$ cat config.mk
export PLATFORM = asap7
export DESIGN_NAME = lvds_word_align_ctrl
export DESIGN_NICKNAME = d
export VERILOG_FILES = /design/src/rtl/lvds_word_align_ctrl.sv
export SDC_FILE = /design/constraint.sdc
export NUM_CORES = 1
export LEC_CHECK = 0
export ABC_CLOCK_PERIOD_IN_PS = 554
export BUFFER_PORTS_ARGS = -buffer_cell BUFx4_ASAP7_75t_R
export CORE_MARGIN = 1
export CORE_UTILIZATION = 30
export CORNER = WC
export DETAILED_ROUTE_END_ITERATION = 12
export PLACE_DENSITY_LB_ADDON = 0.15
export REMOVE_ABC_BUFFERS = 1
export SYNTH_ARGS = -nofsm -noshare
export SYNTH_HDL_FRONTEND = slang
export SYNTH_SLANG_ARGS = --single-unit
$ cat constraint.sdc
# times in ps, capacitances in fF
create_clock -name I_clk -period 554 [get_ports I_clk]
set_input_delay 55.4 -clock I_clk [delete_from_list [all_inputs] [get_ports I_clk]]
set_output_delay 55.4 -clock I_clk [all_outputs]
set_load 1 [all_outputs]
$ cat src/rtl/lvds_word_align_ctrl.sv
// lvds_word_align_ctrl
//   Word-alignment controller for the clock lane of one LVDS channel. It
//   issues single-cycle bitslip pulses to the 7:1 deserializer until the
//   clock-lane word equals ALIGN_PATTERN, declares lock after LOCK_COUNT
//   consecutive good words, and drops lock after LOSS_THRESH consecutive
//   bad words or on an I_realign request.
//
// Ports
//   I_clk                pixel-rate clock (deserializer parallel clock)
//   I_rst                synchronous active-high reset
//   I_phase_align_pdata  aligned P-lane word from the comparison stage
//   I_lane_match         P equals inverted N for this word
//   I_realign            single-cycle request to drop lock and re-search
//   O_bitslip            single-cycle bitslip pulse to the deserializer
//   O_locked             word lock achieved
//   O_lock_lost          single-cycle pulse on LOCKED -> SEARCH
//   O_align_err          sticky, a full 7-slip rotation completed without lock
//   O_word_data          registered aligned word
//   O_word_valid         O_word_data is valid (locked and word good)
//   O_dbg_state          current FSM state, for debug and checker binding
//   O_slip_total         saturating bitslip count (LVDS_ALIGN_SLIP_STATS_EN only)
//
// Optional feature macro: LVDS_ALIGN_SLIP_STATS_EN adds O_slip_total.
//
// Output handshake: O_word_valid qualifies O_word_data in the same cycle.
// There is no ready input; the downstream unpacker must accept every word
// presented with O_word_valid=1 (no backpressure).
module lvds_word_align_ctrl #(
  parameter logic [6:0]  ALIGN_PATTERN = 7'b1100011,
  parameter int unsigned SLIP_WAIT     = 15,
  parameter int unsigned LOCK_COUNT    = 64,
  parameter int unsigned LOSS_THRESH   = 4
) (
  input  logic       I_clk,
  input  logic       I_rst,
  input  logic [6:0] I_phase_align_pdata,
  input  logic       I_lane_match,
  input  logic       I_realign,
  output logic       O_bitslip,
  output logic       O_locked,
  output logic       O_lock_lost,
  output logic       O_align_err,
  output logic [6:0] O_word_data,
  output logic       O_word_valid,
  output logic [2:0] O_dbg_state
`ifdef LVDS_ALIGN_SLIP_STATS_EN
  ,
  output logic [7:0] O_slip_total
`endif
);

  typedef enum logic [2:0] {
    ST_SEARCH = 3'd0,
    ST_SLIP   = 3'd1,
    ST_WAIT   = 3'd2,
    ST_VERIFY = 3'd3,
    ST_LOCKED = 3'd4
  } state_e;

  localparam logic [7:0] WAIT_LAST = 8'(SLIP_WAIT - 1);
  localparam logic [9:0] LOCK_CNT  = 10'(LOCK_COUNT);
  localparam logic [3:0] LOSS_CNT  = 4'(LOSS_THRESH);

  state_e     state_q, state_d;
  logic [2:0] slip_cnt_q, slip_cnt_d;
  logic [7:0] wait_cnt_q, wait_cnt_d;
  logic [9:0] good_cnt_q, good_cnt_d;
  logic [3:0] miss_cnt_q, miss_cnt_d;
  logic       bitslip_q, bitslip_d;
  logic       locked_q, locked_d;
  logic       lock_lost_q, lock_lost_d;
  logic       align_err_q, align_err_d;
  logic [6:0] word_data_q, word_data_d;
  logic       word_valid_q, word_valid_d;
  logic       good_word;
  logic       realign_take;

  assign good_word    = I_lane_match && (I_phase_align_pdata == ALIGN_PATTERN);
  // A realign during SLIP/WAIT is dropped: a search is already under way.
  assign realign_take = I_realign && (state_q != ST_SLIP) && (state_q != ST_WAIT);

  always_comb begin
    state_d     = state_q;
    slip_cnt_d  = slip_cnt_q;
    wait_cnt_d  = wait_cnt_q;
    good_cnt_d  = good_cnt_q;
    miss_cnt_d  = miss_cnt_q;
    align_err_d = align_err_q;
    lock_lost_d = 1'b0;

    if (realign_take) begin
      // Realign outranks a simultaneous lock or loss-of-lock decision.
      state_d     = ST_SEARCH;
      slip_cnt_d  = 3'd0;
      wait_cnt_d  = 8'd0;
      good_cnt_d  = 10'd0;
      miss_cnt_d  = 4'd0;
      lock_lost_d = (state_q == ST_LOCKED);
    end else begin
      case (state_q)
        ST_SEARCH: begin
          if (good_word) begin
            good_cnt_d = 10'd1;
            if (LOCK_CNT == 10'd1) begin
              state_d     = ST_LOCKED;
              slip_cnt_d  = 3'd0;
              align_err_d = 1'b0;
              miss_cnt_d  = 4'd0;
            end else begin
              state_d = ST_VERIFY;
            end
          end else begin
            state_d = ST_SLIP;
          end
        end
        ST_SLIP: begin
          // Seven slips cover every rotation of a 7-bit word.
          if (slip_cnt_q == 3'd6) begin
            slip_cnt_d  = 3'd0;
            align_err_d = 1'b1;
          end else begin
            slip_cnt_d = slip_cnt_q + 3'd1;
          end
          wait_cnt_d = 8'd0;
          state_d    = ST_WAIT;
        end
        ST_WAIT: begin
          if (wait_cnt_q == WAIT_LAST) begin
            wait_cnt_d = 8'd0;
            state_d    = ST_SEARCH;
          end else begin
            wait_cnt_d = wait_cnt_q + 8'd1;
          end
        end
        ST_VERIFY: begin
          if (good_word) begin
            good_cnt_d = good_cnt_q + 10'd1;
            if ((good_cnt_q + 10'd1) == LOCK_CNT) begin
              state_d     = ST_LOCKED;
              slip_cnt_d  = 3'd0;
              align_err_d = 1'b0;
              miss_cnt_d  = 4'd0;
            end
          end else begin
            good_cnt_d = 10'd0;
            state_d    = ST_SLIP;
          end
        end
        ST_LOCKED: begin
          if (good_word) begin
            miss_cnt_d = 4'd0;
          end else if ((miss_cnt_q + 4'd1) == LOSS_CNT) begin
            state_d     = ST_SEARCH;
            miss_cnt_d  = 4'd0;
            good_cnt_d  = 10'd0;
            lock_lost_d = 1'b1;
          end else begin
            miss_cnt_d = miss_cnt_q + 4'd1;
          end
        end
        default: state_d = ST_SEARCH;
      endcase
    end

    // Outputs are registered from the next state so that they line up with
    // the state they describe.
    bitslip_d    = (state_d == ST_SLIP);
    locked_d     = (state_d == ST_LOCKED);
    word_valid_d = locked_d && good_word;
    word_data_d  = I_phase_align_pdata;
  end

  always_ff @(posedge I_clk) begin
    if (I_rst) begin
      state_q      <= ST_SEARCH;
      slip_cnt_q   <= 3'd0;
      wait_cnt_q   <= 8'd0;
      good_cnt_q   <= 10'd0;
      miss_cnt_q   <= 4'd0;
      bitslip_q    <= 1'b0;
      locked_q     <= 1'b0;
      lock_lost_q  <= 1'b0;
      align_err_q  <= 1'b0;
      word_data_q  <= 7'd0;
      word_valid_q <= 1'b0;
    end else begin
      state_q      <= state_d;
      slip_cnt_q   <= slip_cnt_d;
      wait_cnt_q   <= wait_cnt_d;
      good_cnt_q   <= good_cnt_d;
      miss_cnt_q   <= miss_cnt_d;
      bitslip_q    <= bitslip_d;
      locked_q     <= locked_d;
      lock_lost_q  <= lock_lost_d;
      align_err_q  <= align_err_d;
      word_data_q  <= word_data_d;
      word_valid_q <= word_valid_d;
    end
  end

`ifdef LVDS_ALIGN_SLIP_STATS_EN
  logic [7:0] slip_total_q, slip_total_d;

  // Counts pulses as they leave the block; only I_rst clears it.
  always_comb begin
    slip_total_d = slip_total_q;
    if (bitslip_q && (slip_total_q != 8'hFF)) begin
      slip_total_d = slip_total_q + 8'd1;
    end
  end

  always_ff @(posedge I_clk) begin
    if (I_rst) begin
      slip_total_q <= 8'd0;
    end else begin
      slip_total_q <= slip_total_d;
    end
  end

  assign O_slip_total = slip_total_q;
`endif

  assign O_bitslip    = bitslip_q;
  assign O_locked     = locked_q;
  assign O_lock_lost  = lock_lost_q;
  assign O_align_err  = align_err_q;
  assign O_word_data  = word_data_q;
  assign O_word_valid = word_valid_q;
  assign O_dbg_state  = state_q;

endmodule

==> results.yml, run 1 <==
global_route:
  grt_max_degree: 15
  grt_pass1_wl_um: 929
  globalRouteOverflowTotal: 0
  first_global_vias: 1978
  grt_util_all_layers_pct: 4.86
power:
  cellInternalPower_uw: 95.3
  power.switching_fraction_pct: 27.9
  power.ir.vdd_worst_uv: 1310
  cellPowerDensity_nw_per_um2: 3750
  total_switching_power_uw: 37.0
  leakagePower_uw: 0.445
  share_clk_of_total_power_pct: 29.3
  p_seq_share_pct: 51.7
  combPwrFrac_pct: 19.1
flow_run:
  max_cap_viols: 0
logic_synthesis:
  synth-compound-area-share_pct: 24.8
  synth_area_leaders: "DFFHQNx1_ASAP7_75t_R, OA21x2_ASAP7_75t_R, INVx1_ASAP7_75t_R"
  cell_area_after_synthesis_um2: 30.8
  synth_area_leader_cell: "DFFHQNx1_ASAP7_75t_R"
  synth_top_flop_cell: "DFFHQNx1_ASAP7_75t_R"
  share_of_the_synthesized_netlist_area_taken_by_xor_and_xnor_gates_pct: 2.08
  yosys.cell_types.count: 29
  synth.yosys.seq_area_share_pct: 36.9
  ys_warn_count: 1
  yosys.cell_count.top_type: "DFFHQNx1_ASAP7_75t_R"
  synthesis.instances: 249
  ys_seq_elements: 39
  post_synthesis_share_of_cell_area_spent_on_and_or_nand_and_nor_gates_pct: 27.6
  yosys.area.top_type_share_pct: 36.9
  combinational_family_with_the_most_area_after_synthesis: "simple AND/OR/NAND/NOR gates"
  synthesis.area_per_instance_um2: 0.124
  yosys-top-cells-count: "DFFHQNx1_ASAP7_75t_R, INVx1_ASAP7_75t_R, OA21x2_ASAP7_75t_R, AND2x2_ASAP7_75t_R, NAND2x1_ASAP7_75t_R"
  postSynth.asyncResetShare_pct: 0
  post_synth_fa_ha_maj_area_fraction_pct: 0
clock_tree:
  ctsHoldBuffers: 1
  htreeDepth: 2
  clockBufferDepth: 2
  cts.repair_timing.setup_buffer_count: 0
  clkTransAtPathRegs_ps: 62
  cts_tree: "built"
  post_cts.resized_instances: 0
  clock_tree.root_cell: "BUFx2_ASAP7_75t_R"
  worst_skew_pair.late_latency_ps: 82
  cts.sinks: 39
  tritoncts.num_buffers: 5
floorplanning:
  floorplan.io_pins: 26
  die_area_um2: 147
  die_width_um: 12.1
  die-height_um: 12.1
  placeableCoreArea_um2: 101
  start_util_pct: 30.6
  rows: 37
placed_design:
  dp_hpwl_um: 440
  placement.io_buffers: 25
  number_of_cells_in_the_design_after_placement: 336
  place_congestion: 0.517
min_path:
  worstHoldPathType: "in2reg"
drt:
  drt-initial-drc-count: 50
  via_count: 2138
  remaining_drc_errors: 0
  ant_nets: 0
  detailedRoute.firstPassIterationCount: 2
  routed_vias_inst: 6.20
  routedWlPerCell_um: 1.70
  route.final.wire_length_um: 587
timing:
  layout_min_cycle_time_ps: 455
  finClkSkew_ps: 10.3
  unrepaired_setup_endpoints_after_global_routing: "no"
  report.final.hold_viol_count: 0
  final_min_period_over_clock_period_pct: 82.1
  timing.setup.tns_ps: 0
  final_max_slew_viol_count: 0
  max-slew-margin-rel_pct: 30.7
  max_slew.worst_pin.slew_ps: 222
  achievable-frequency_mhz: 2200
  setup_viol_count_final: 0
finish:
  multi_input_comb_area_um2: 16.8
  final-instance-count-excl-fill: 345
  num_antenna_cells: 0
  postLayoutCoreUtil_pct: 35.1
  final.fill_count: 490
  layout.area.seq_um2: 11.4
  post_route_cells_drive_above_1_share_pct: 31.7
  nNetsFinal: 281
  area_growth_synth_to_finish_pct: 14.7
critical_path:
  crit_fanout: 6
  worst_setup_path_start_kind: "register"
  cp.required_ps: 611
  timing.critical_path.arrival_ps: 512
  path_class: "reg2reg"
  worst_setup_path_end_kind: "register"
status:
  outcome: "finished clean"
-- power groups by stage --
stage / combinational, µW / clock (µW) / sequential [µW]
2_1_floorplan: 16.9 / 0 / 72.0
3_3_place_gp: 25.6 / 0 / 71.4
3_5_place_dp: 25.5 / 0 / 71.4
4_1_cts: 25.7 / 39.9 / 68.6
5_1_grt: 26.7 / 42.1 / 68.7
6_report: 25.3 / 38.9 / 68.6
-- flip-flops by register name (all words and copies together), names as in the netlist --
signal and flops:
miss_cnt_q 4, slip_cnt_q 3, O_dbg_state 3, O_lock_lost 1
O_word_data 7, O_word_valid 1, O_align_err 1, good_cnt_q 10
wait_cnt_q 8, O_bitslip 1
-- cell families (layout without fill, tap and decap cells) --
family / after synthesis / in the layout
AO/OA/AOI/OAI: 66 / 66
XOR/XNOR: 4 / 4
buffers and inverters: 48 / 70
flip-flops: 39 / 39
AND/OR/NAND/NOR: 92 / 92
-- worst paths after layout --
check,to,slack (ps),cells after the start,startpoint
max,good_cnt_q[9],99,5,good_cnt_q[0]
min reg2reg,O_align_err,89,1,O_align_err
min,O_word_data[2],8,2,I_phase_align_pdata[2]
max reg2reg,good_cnt_q[9],99,5,good_cnt_q[0]
-- cells in the final DEF, fill, tap and decap left out --
master	count
OAI21x1_ASAP7_75t_R	9
AOI21x1_ASAP7_75t_R	10
XOR2x2_ASAP7_75t_R	2
OR2x4_ASAP7_75t_R	1
OR2x2_ASAP7_75t_R	5
XNOR2x2_ASAP7_75t_R	2
BUFx4f_ASAP7_75t_R	1
AOI221x1_ASAP7_75t_R	3
OA211x2_ASAP7_75t_R	6
OR4x1_ASAP7_75t_R	9
AOI211x1_ASAP7_75t_R	5
DFFHQNx1_ASAP7_75t_R	39
OR3x1_ASAP7_75t_R	13
INVx3_ASAP7_75t_R	1
AO21x1_ASAP7_75t_R	14
AND3x1_ASAP7_75t_R	10
NOR3x1_ASAP7_75t_R	1
OR4x2_ASAP7_75t_R	2
NAND2x1_ASAP7_75t_R	15
OAI22x1_ASAP7_75t_R	1
OA21x2_ASAP7_75t_R	16
BUFx10_ASAP7_75t_R	1
AND2x2_ASAP7_75t_R	15
BUFx4_ASAP7_75t_R	25
INVx1_ASAP7_75t_R	33
OR5x1_ASAP7_75t_R	3
AND4x1_ASAP7_75t_R	2
AND5x1_ASAP7_75t_R	2
AO32x1_ASAP7_75t_R	2
NOR2x1_ASAP7_75t_R	14
BUFx2_ASAP7_75t_R	9
-- stage by stage --
stage | worst slack, ps | total power (µW) | cell area, µm² | hold WS (ps)
floorplan | 100 | 89.0 | 29.6 | 51.9
global placement | 109 | 97.0 | 34.5 | 88.8
detailed placement | 109 | 96.9 | 34.5 | 88.7
CTS | 98.7 | 134 | 35.4 | 6.60
global route | 88.0 | 138 | 35.4 | 0.273
finish | 98.9 | 133 | 35.4 | 7.70
-- per-layer routing --
layer	vias up	routed length [µm]	track usage, %
M2	1129	265	11.7
M3	88	272	9.22
M1	893	-	-
M7	-	0	0
M6	0	0	0
M4	28	24	1.42
M5	0	24	1.42
-- area by class of cell --
type	count	share of cell area, %
Multi-Input combinational cell	162	47.5
Sequential cell	39	32.2
Timing Repair Buffer	29	8.04
Tap cell	74	6.10
Inverter	33	4.08
Clock buffer	7	1.94
Clock inverter	1	0.206
-- worst max-delay path, cell delays in order (launching register included) --
cell and delay, ps:
DFFHQNx1_ASAP7_75t_R 123, OR3x1_ASAP7_75t_R 72, OR4x2_ASAP7_75t_R 87, OR4x1_ASAP7_75t_R 65, XOR2x2_ASAP7_75t_R 51, AO32x1_ASAP7_75t_R 34
Note: power is estimated with default switching activity, not from simulation.
==> run 2: changes to the inputs <==
ABC_AREA = 1   (was unset)
ABC_CLOCK_PERIOD_IN_PS = 437   (was 554)
clock period = 437 ps   (was 554 ps; I/O delays follow)
==> results.yml, run 2 <==
status:
  outcome: "finished clean"
min_path:
  hold_depth: 3
  worstHoldPathType: "in2reg"
clock_tree:
  clockBufferDepth: 2
  clkTransAtPathRegs_ps: 57
  clock_tree.root_cell: "BUFx2_ASAP7_75t_R"
  cts.sinks: 39
  cts_tree: "built"
  worst_skew_pair.late_latency_ps: 79
  htreeDepth: 2
  tritoncts.num_buffers: 5
timing:
  max_slew.worst_pin.slew_ps: 166
  unrepaired_setup_endpoints_after_global_routing: "yes"
  layout_min_cycle_time_ps: 426
  final_min_period_over_clock_period_pct: 97.4
  setup_viol_count_final: 0
  final_max_slew_viol_count: 0
  setup_slack_ps: 11.2
  max-slew-margin-rel_pct: 48.1
  achievable-frequency_mhz: 2350
  finClkSkew_ps: 7.71
  report.final.hold_viol_count: 0
finish:
  stdcell_area_um2: 40.8
  post_route_cells_drive_above_1_share_pct: 36.7
  most_common_library_cell_in_the_layout_ignoring_fill_and_taps: "INVx1_ASAP7_75t_R"
  most-common-layout-cells: "INVx1_ASAP7_75t_R, DFFHQNx1_ASAP7_75t_R, BUFx2_ASAP7_75t_R"
  largest_register_ffs: 10
  final.fill_count: 549
  largest_register: "good_cnt_q"
  num_antenna_cells: 0
  area_growth_synth_to_finish_pct: 22.1
  nNetsFinal: 349
logic_synthesis:
  postSynth.asyncResetShare_pct: 0
  synth.yosys.seq_area_share_pct: 34.1
  yosys.area.top_type_share_pct: 34.1
  ys_warn_count: 1
  yosys-top-cells-count: "INVx1_ASAP7_75t_R, DFFHQNx1_ASAP7_75t_R, NAND2x1_ASAP7_75t_R, AO21x1_ASAP7_75t_R, AOI21x1_ASAP7_75t_R"
  synth_area_leader_cell: "DFFHQNx1_ASAP7_75t_R"
  ys_seq_elements: 39
  synth_area_leaders: "DFFHQNx1_ASAP7_75t_R, AOI21x1_ASAP7_75t_R, INVx1_ASAP7_75t_R"
  yosys.cell_count.top_type: "INVx1_ASAP7_75t_R"
  yosys.cell_types.count: 31
  synthesis.instances: 278
  synth_top_flop_cell: "DFFHQNx1_ASAP7_75t_R"
  cell_area_after_synthesis_um2: 33.4
  synthesis.area_per_instance_um2: 0.120
drt:
  remaining_drc_errors: 0
  routed_vias_inst: 5.53
  drt-initial-drc-count: 42
  detailedRoute.firstPassIterationCount: 2
  ant_nets: 0
  routedWlPerCell_um: 1.46
  via_count: 2289
  route.final.wire_length_um: 604
critical_path:
  cp.required_ps: 494
  path_class: "reg2reg"
  worst_setup_path_end_kind: "register"
  timing.critical_path.arrival_ps: 483
  reg2regPathDepth: 9
  worst_setup_path_start_kind: "register"
  crit_fanout: 6
floorplanning:
  start_util_pct: 31.1
  die_width_um: 12.5
  die-height_um: 12.5
  placeableCoreArea_um2: 107
  rows: 38
  die_area_um2: 157
  floorplan.io_pins: 26
global_route:
  globalRouteOverflowTotal: 0
  grt_max_degree: 13
  grt_util_all_layers_pct: 4.82
  first_global_vias: 2235
  grt_pass1_wl_um: 1010
placed_design:
  detailed_place.area_um2: 39.0
  dp_hpwl_um: 462
  place_congestion: 0.512
  place_ws_ps: 11.7
  placement.io_buffers: 25
power:
  leakagePower_uw: 0.521
  power.ir.vdd_worst_uv: 1720
  cellPowerDensity_nw_per_um2: 3890
flow_run:
  max_cap_viols: 0
## run 2: kinds of logic after synthesis
group	share of synthesized area [%]
AND/OR/NAND/NOR	32.7
AO/OA/AOI/OAI	22.5
buffers and inverters	9.74
flip-flops	34.1
XOR/XNOR	0.961
## run 2: repair_timing
action	CTS	global route
hold buffers	8	0
gates resized for setup	0	4
setup buffers	0	7
endpoints found under the setup margin	0	8
hold endpoints to repair	9	0
## run 2: stage by stage
| step | util [%] | power (µW) | TNS (ps) | std cells | hold WS (ps) |
|---|---|---|---|---|---|
| 6_report | 37.9 | 159 | 0 | 414 | 15.7 |
| 5_1_grt | 37.9 | 165 | -10.7 | 414 | 6.54 |
| 4_1_cts | 37.3 | 160 | 0 | 407 | 11.6 |
| 3_5_place_dp | 36.3 | 122 | 0 | 392 | 77.5 |
| 3_3_place_gp | 36.3 | 122 | 0 | 392 | 75.5 |
| 2_1_floorplan | - | 112 | -0.431 | 270 | 35.0 |
## run 2: worst max-delay path, stage by stage, from the launching register on
cell and delay, ps:
DFFHQNx1_ASAP7_75t_R 108, NOR2x2_ASAP7_75t_R 36, NAND3x2_ASAP7_75t_R 53, BUFx2_ASAP7_75t_R 48, NOR2x1_ASAP7_75t_R 19, OAI21x1_ASAP7_75t_R 17, NOR3x1_ASAP7_75t_R 37, OAI21x1_ASAP7_75t_R 40
OAI21x1_ASAP7_75t_R 23, AOI21x1_ASAP7_75t_R 19
## run 2: routing by layer
| layer | up-vias | track usage, % | routed length [µm] |
|---|---|---|---|
| M7 | - | 0 | 0 |
| M6 | 0 | 0 | 0 |
| M1 | 1001 | - | - |
| M5 | 0 | 1.41 | 11 |
| M4 | 8 | 1.29 | 30 |
| M2 | 1207 | 11.4 | 279 |
| M3 | 73 | 9.35 | 283 |
## run 2: path summary, 6_finish.rpt
path / slack, ps / from / end
min: 16 / I_rst / O_align_err
max: 11 / good_cnt_q[2] / slip_cnt_q[1]
min reg2reg: 75 / wait_cnt_q[7] / wait_cnt_q[7]
max reg2reg: 11 / good_cnt_q[2] / slip_cnt_q[1]
## run 2: area by class of cell
class,count,area (µm²),area share (%)
Inverter,55,2.54,6.23
Clock buffer,6,0.437,1.07
Sequential cell,39,11.4,27.9
Multi-Input combinational cell,176,18.8,46.2
Timing Repair Buffer,61,5.29,13.0
Tap cell,76,2.22,5.44
Clock inverter,1,0.0729,0.179
## run 2: where the power goes
part / switching (µW) / internal (µW) / total [µW]
combinational: 16.2 / 15.8 / 32.5
sequential: 1.78 / 85.7 / 87.6
clock: 26.7 / 11.7 / 38.5
total: 44.8 / 113 / 159
==> run 3: changes to the inputs <==
CORE_UTILIZATION = 59   (was 30)
SETUP_SLACK_MARGIN = 20.0   (was unset)
TNS_END_PERCENT = 30   (was unset)
==> results.yml, run 3 (synthesis gave the netlist of run 2 again) <==
global_route:
  first_global_vias: 2302
  grt_pass1_wl_um: 958
  globalRouteOverflowTotal: 0
  grt_max_degree: 13
  grt_util_all_layers_pct: 8.24
timing:
  achievable-frequency_mhz: 2390
  layout_min_cycle_time_ps: 418
  final_min_period_over_clock_period_pct: 95.6
  final_max_slew_viol_count: 0
  finClkSkew_ps: 8.38
  max_slew.worst_pin.slew_ps: 159
  max-slew-margin-rel_pct: 50.3
  report.final.hold_viol_count: 0
  setup_viol_count_final: 0
  unrepaired_setup_endpoints_after_global_routing: "yes"
  setup_slack_ps: 19.3
clock_tree:
  cts.sinks: 39
  htreeDepth: 2
  cts_tree: "built"
  clock_tree.root_cell: "BUFx2_ASAP7_75t_R"
  worst_skew_pair.late_latency_ps: 78
  clockBufferDepth: 2
  clkTransAtPathRegs_ps: 52
  tritoncts.num_buffers: 5
finish:
  multi_input_comb_area_um2: 18.8
  final.fill_count: 290
  nNetsFinal: 349
  final-instance-count-excl-fill: 393
  largest_register_ffs: 10
  area_growth_synth_to_finish_pct: 20.6
  postLayoutCoreUtil_pct: 74.1
  post_route_cells_drive_above_1_share_pct: 37.2
  layout.area.seq_um2: 11.4
  most_common_library_cell_in_the_layout_ignoring_fill_and_taps: "INVx1_ASAP7_75t_R"
  largest_register: "good_cnt_q"
  most-common-layout-cells: "INVx1_ASAP7_75t_R, BUFx2_ASAP7_75t_R, DFFHQNx1_ASAP7_75t_R"
  num_antenna_cells: 0
power:
  fin_total_pwr_uw: 165
  leakagePower_uw: 0.526
  cellPowerDensity_nw_per_um2: 4090
  power.ir.vdd_worst_uv: 1330
critical_path:
  path_class: "reg2reg"
  worst_setup_path_start_kind: "register"
  crit_fanout: 5
  worst_setup_path_end_kind: "register"
  timing.critical_path.arrival_ps: 473
  cp.required_ps: 493
status:
  outcome: "finished clean"
placed_design:
  dp_hpwl_um: 435
  placement.io_buffers: 25
  place_congestion: 0.545
  place_ws_ps: -0.0928
  number_of_cells_in_the_design_after_placement: 366
floorplanning:
  die_area_um2: 90.7
  floorplan.io_pins: 26
  start_util_pct: 61.5
  die_width_um: 9.52
  placeableCoreArea_um2: 54.3
  rows: 27
  die-height_um: 9.52
drt:
  drt-initial-drc-count: 15
  routed_vias_inst: 6.05
  ant_nets: 0
  detailedRoute.firstPassIterationCount: 4
  via_count: 2377
  routedWlPerCell_um: 1.41
  route.final.wire_length_um: 553
  remaining_drc_errors: 0
min_path:
  worstHoldPathType: "in2reg"
flow_run:
  max_cap_viols: 0
==> run 3: cell types whose count changed in the layout (fill, tap and decap cells not counted), sizes merged <==
cell,delta
INV,-1
BUF,+2
==> run 3: metrics by stage <==
step / hold slack [ps] / TNS [ps] / area, µm²
global placement: 75.7 / 0 / 38.0
CTS: 0.0756 / 0 / 39.8
global route: 0.286 / 0 / 40.3
floorplan: 35.0 / -0.431 / 32.7
finish: 3.09 / 0 / 40.3
detailed placement: 76.3 / -0.0928 / 38.0
==> run 3: cell type report <==
type                    instances  area share, %
inverters                      55           6.37
flip-flops and latches         39           28.3
repair buffers                 61           12.9
clock buffers                   8           1.77
well taps                      54           3.91
multi-input cells             176           46.8
==> run 3: metal layers <==
metal  routed length, µm  track usage (%)
M2                   210             17.1
M3                   284             17.7
M4                    32             2.11
M5                    25             2.88
M6                     0                0
M7                     0                0
==> run 3: worst paths after layout <==
path / from / endpoint / slack [ps] / depth (start not counted)
max: good_cnt_q[0] / slip_cnt_q[1] / 19 / 10
min: I_phase_align_pdata[0] / O_word_data[0] / 3 / 3
max reg2reg: good_cnt_q[0] / slip_cnt_q[1] / 19 / 10
min reg2reg: wait_cnt_q[7] / wait_cnt_q[7] / 76 / 1
==> run 3: where the power goes <==
part	internal, µW	leakage, µW	switching (µW)
clock network	20.1	0.0108	25.4
registers	85.7	0.101	1.87
logic	15.0	0.414	15.9
total	121	0.526	43.3
==> run 3: repair_timing <==
item,4_1_cts,5_1_grt
gates resized for setup,3,2
setup endpoints to repair,10,19
hold endpoints to repair,6,4
setup buffers,10,2
pin swaps,15,6
hold buffers,3,4
==> run 3: critical path: stages (launching register included) <==
cell and delay, ps:
DFFHQNx1_ASAP7_75t_R 103, NOR2x2_ASAP7_75t_R 39, NAND2x2_ASAP7_75t_R 24, NOR2x2_ASAP7_75t_R 29, BUFx2_ASAP7_75t_R 39, AOI21x1_ASAP7_75t_R 17, NOR2x1_ASAP7_75t_R 27, NOR3x1_ASAP7_75t_R 35
OAI21x1_ASAP7_75t_R 38, OAI21x1_ASAP7_75t_R 24, AOI21x1_ASAP7_75t_R 20
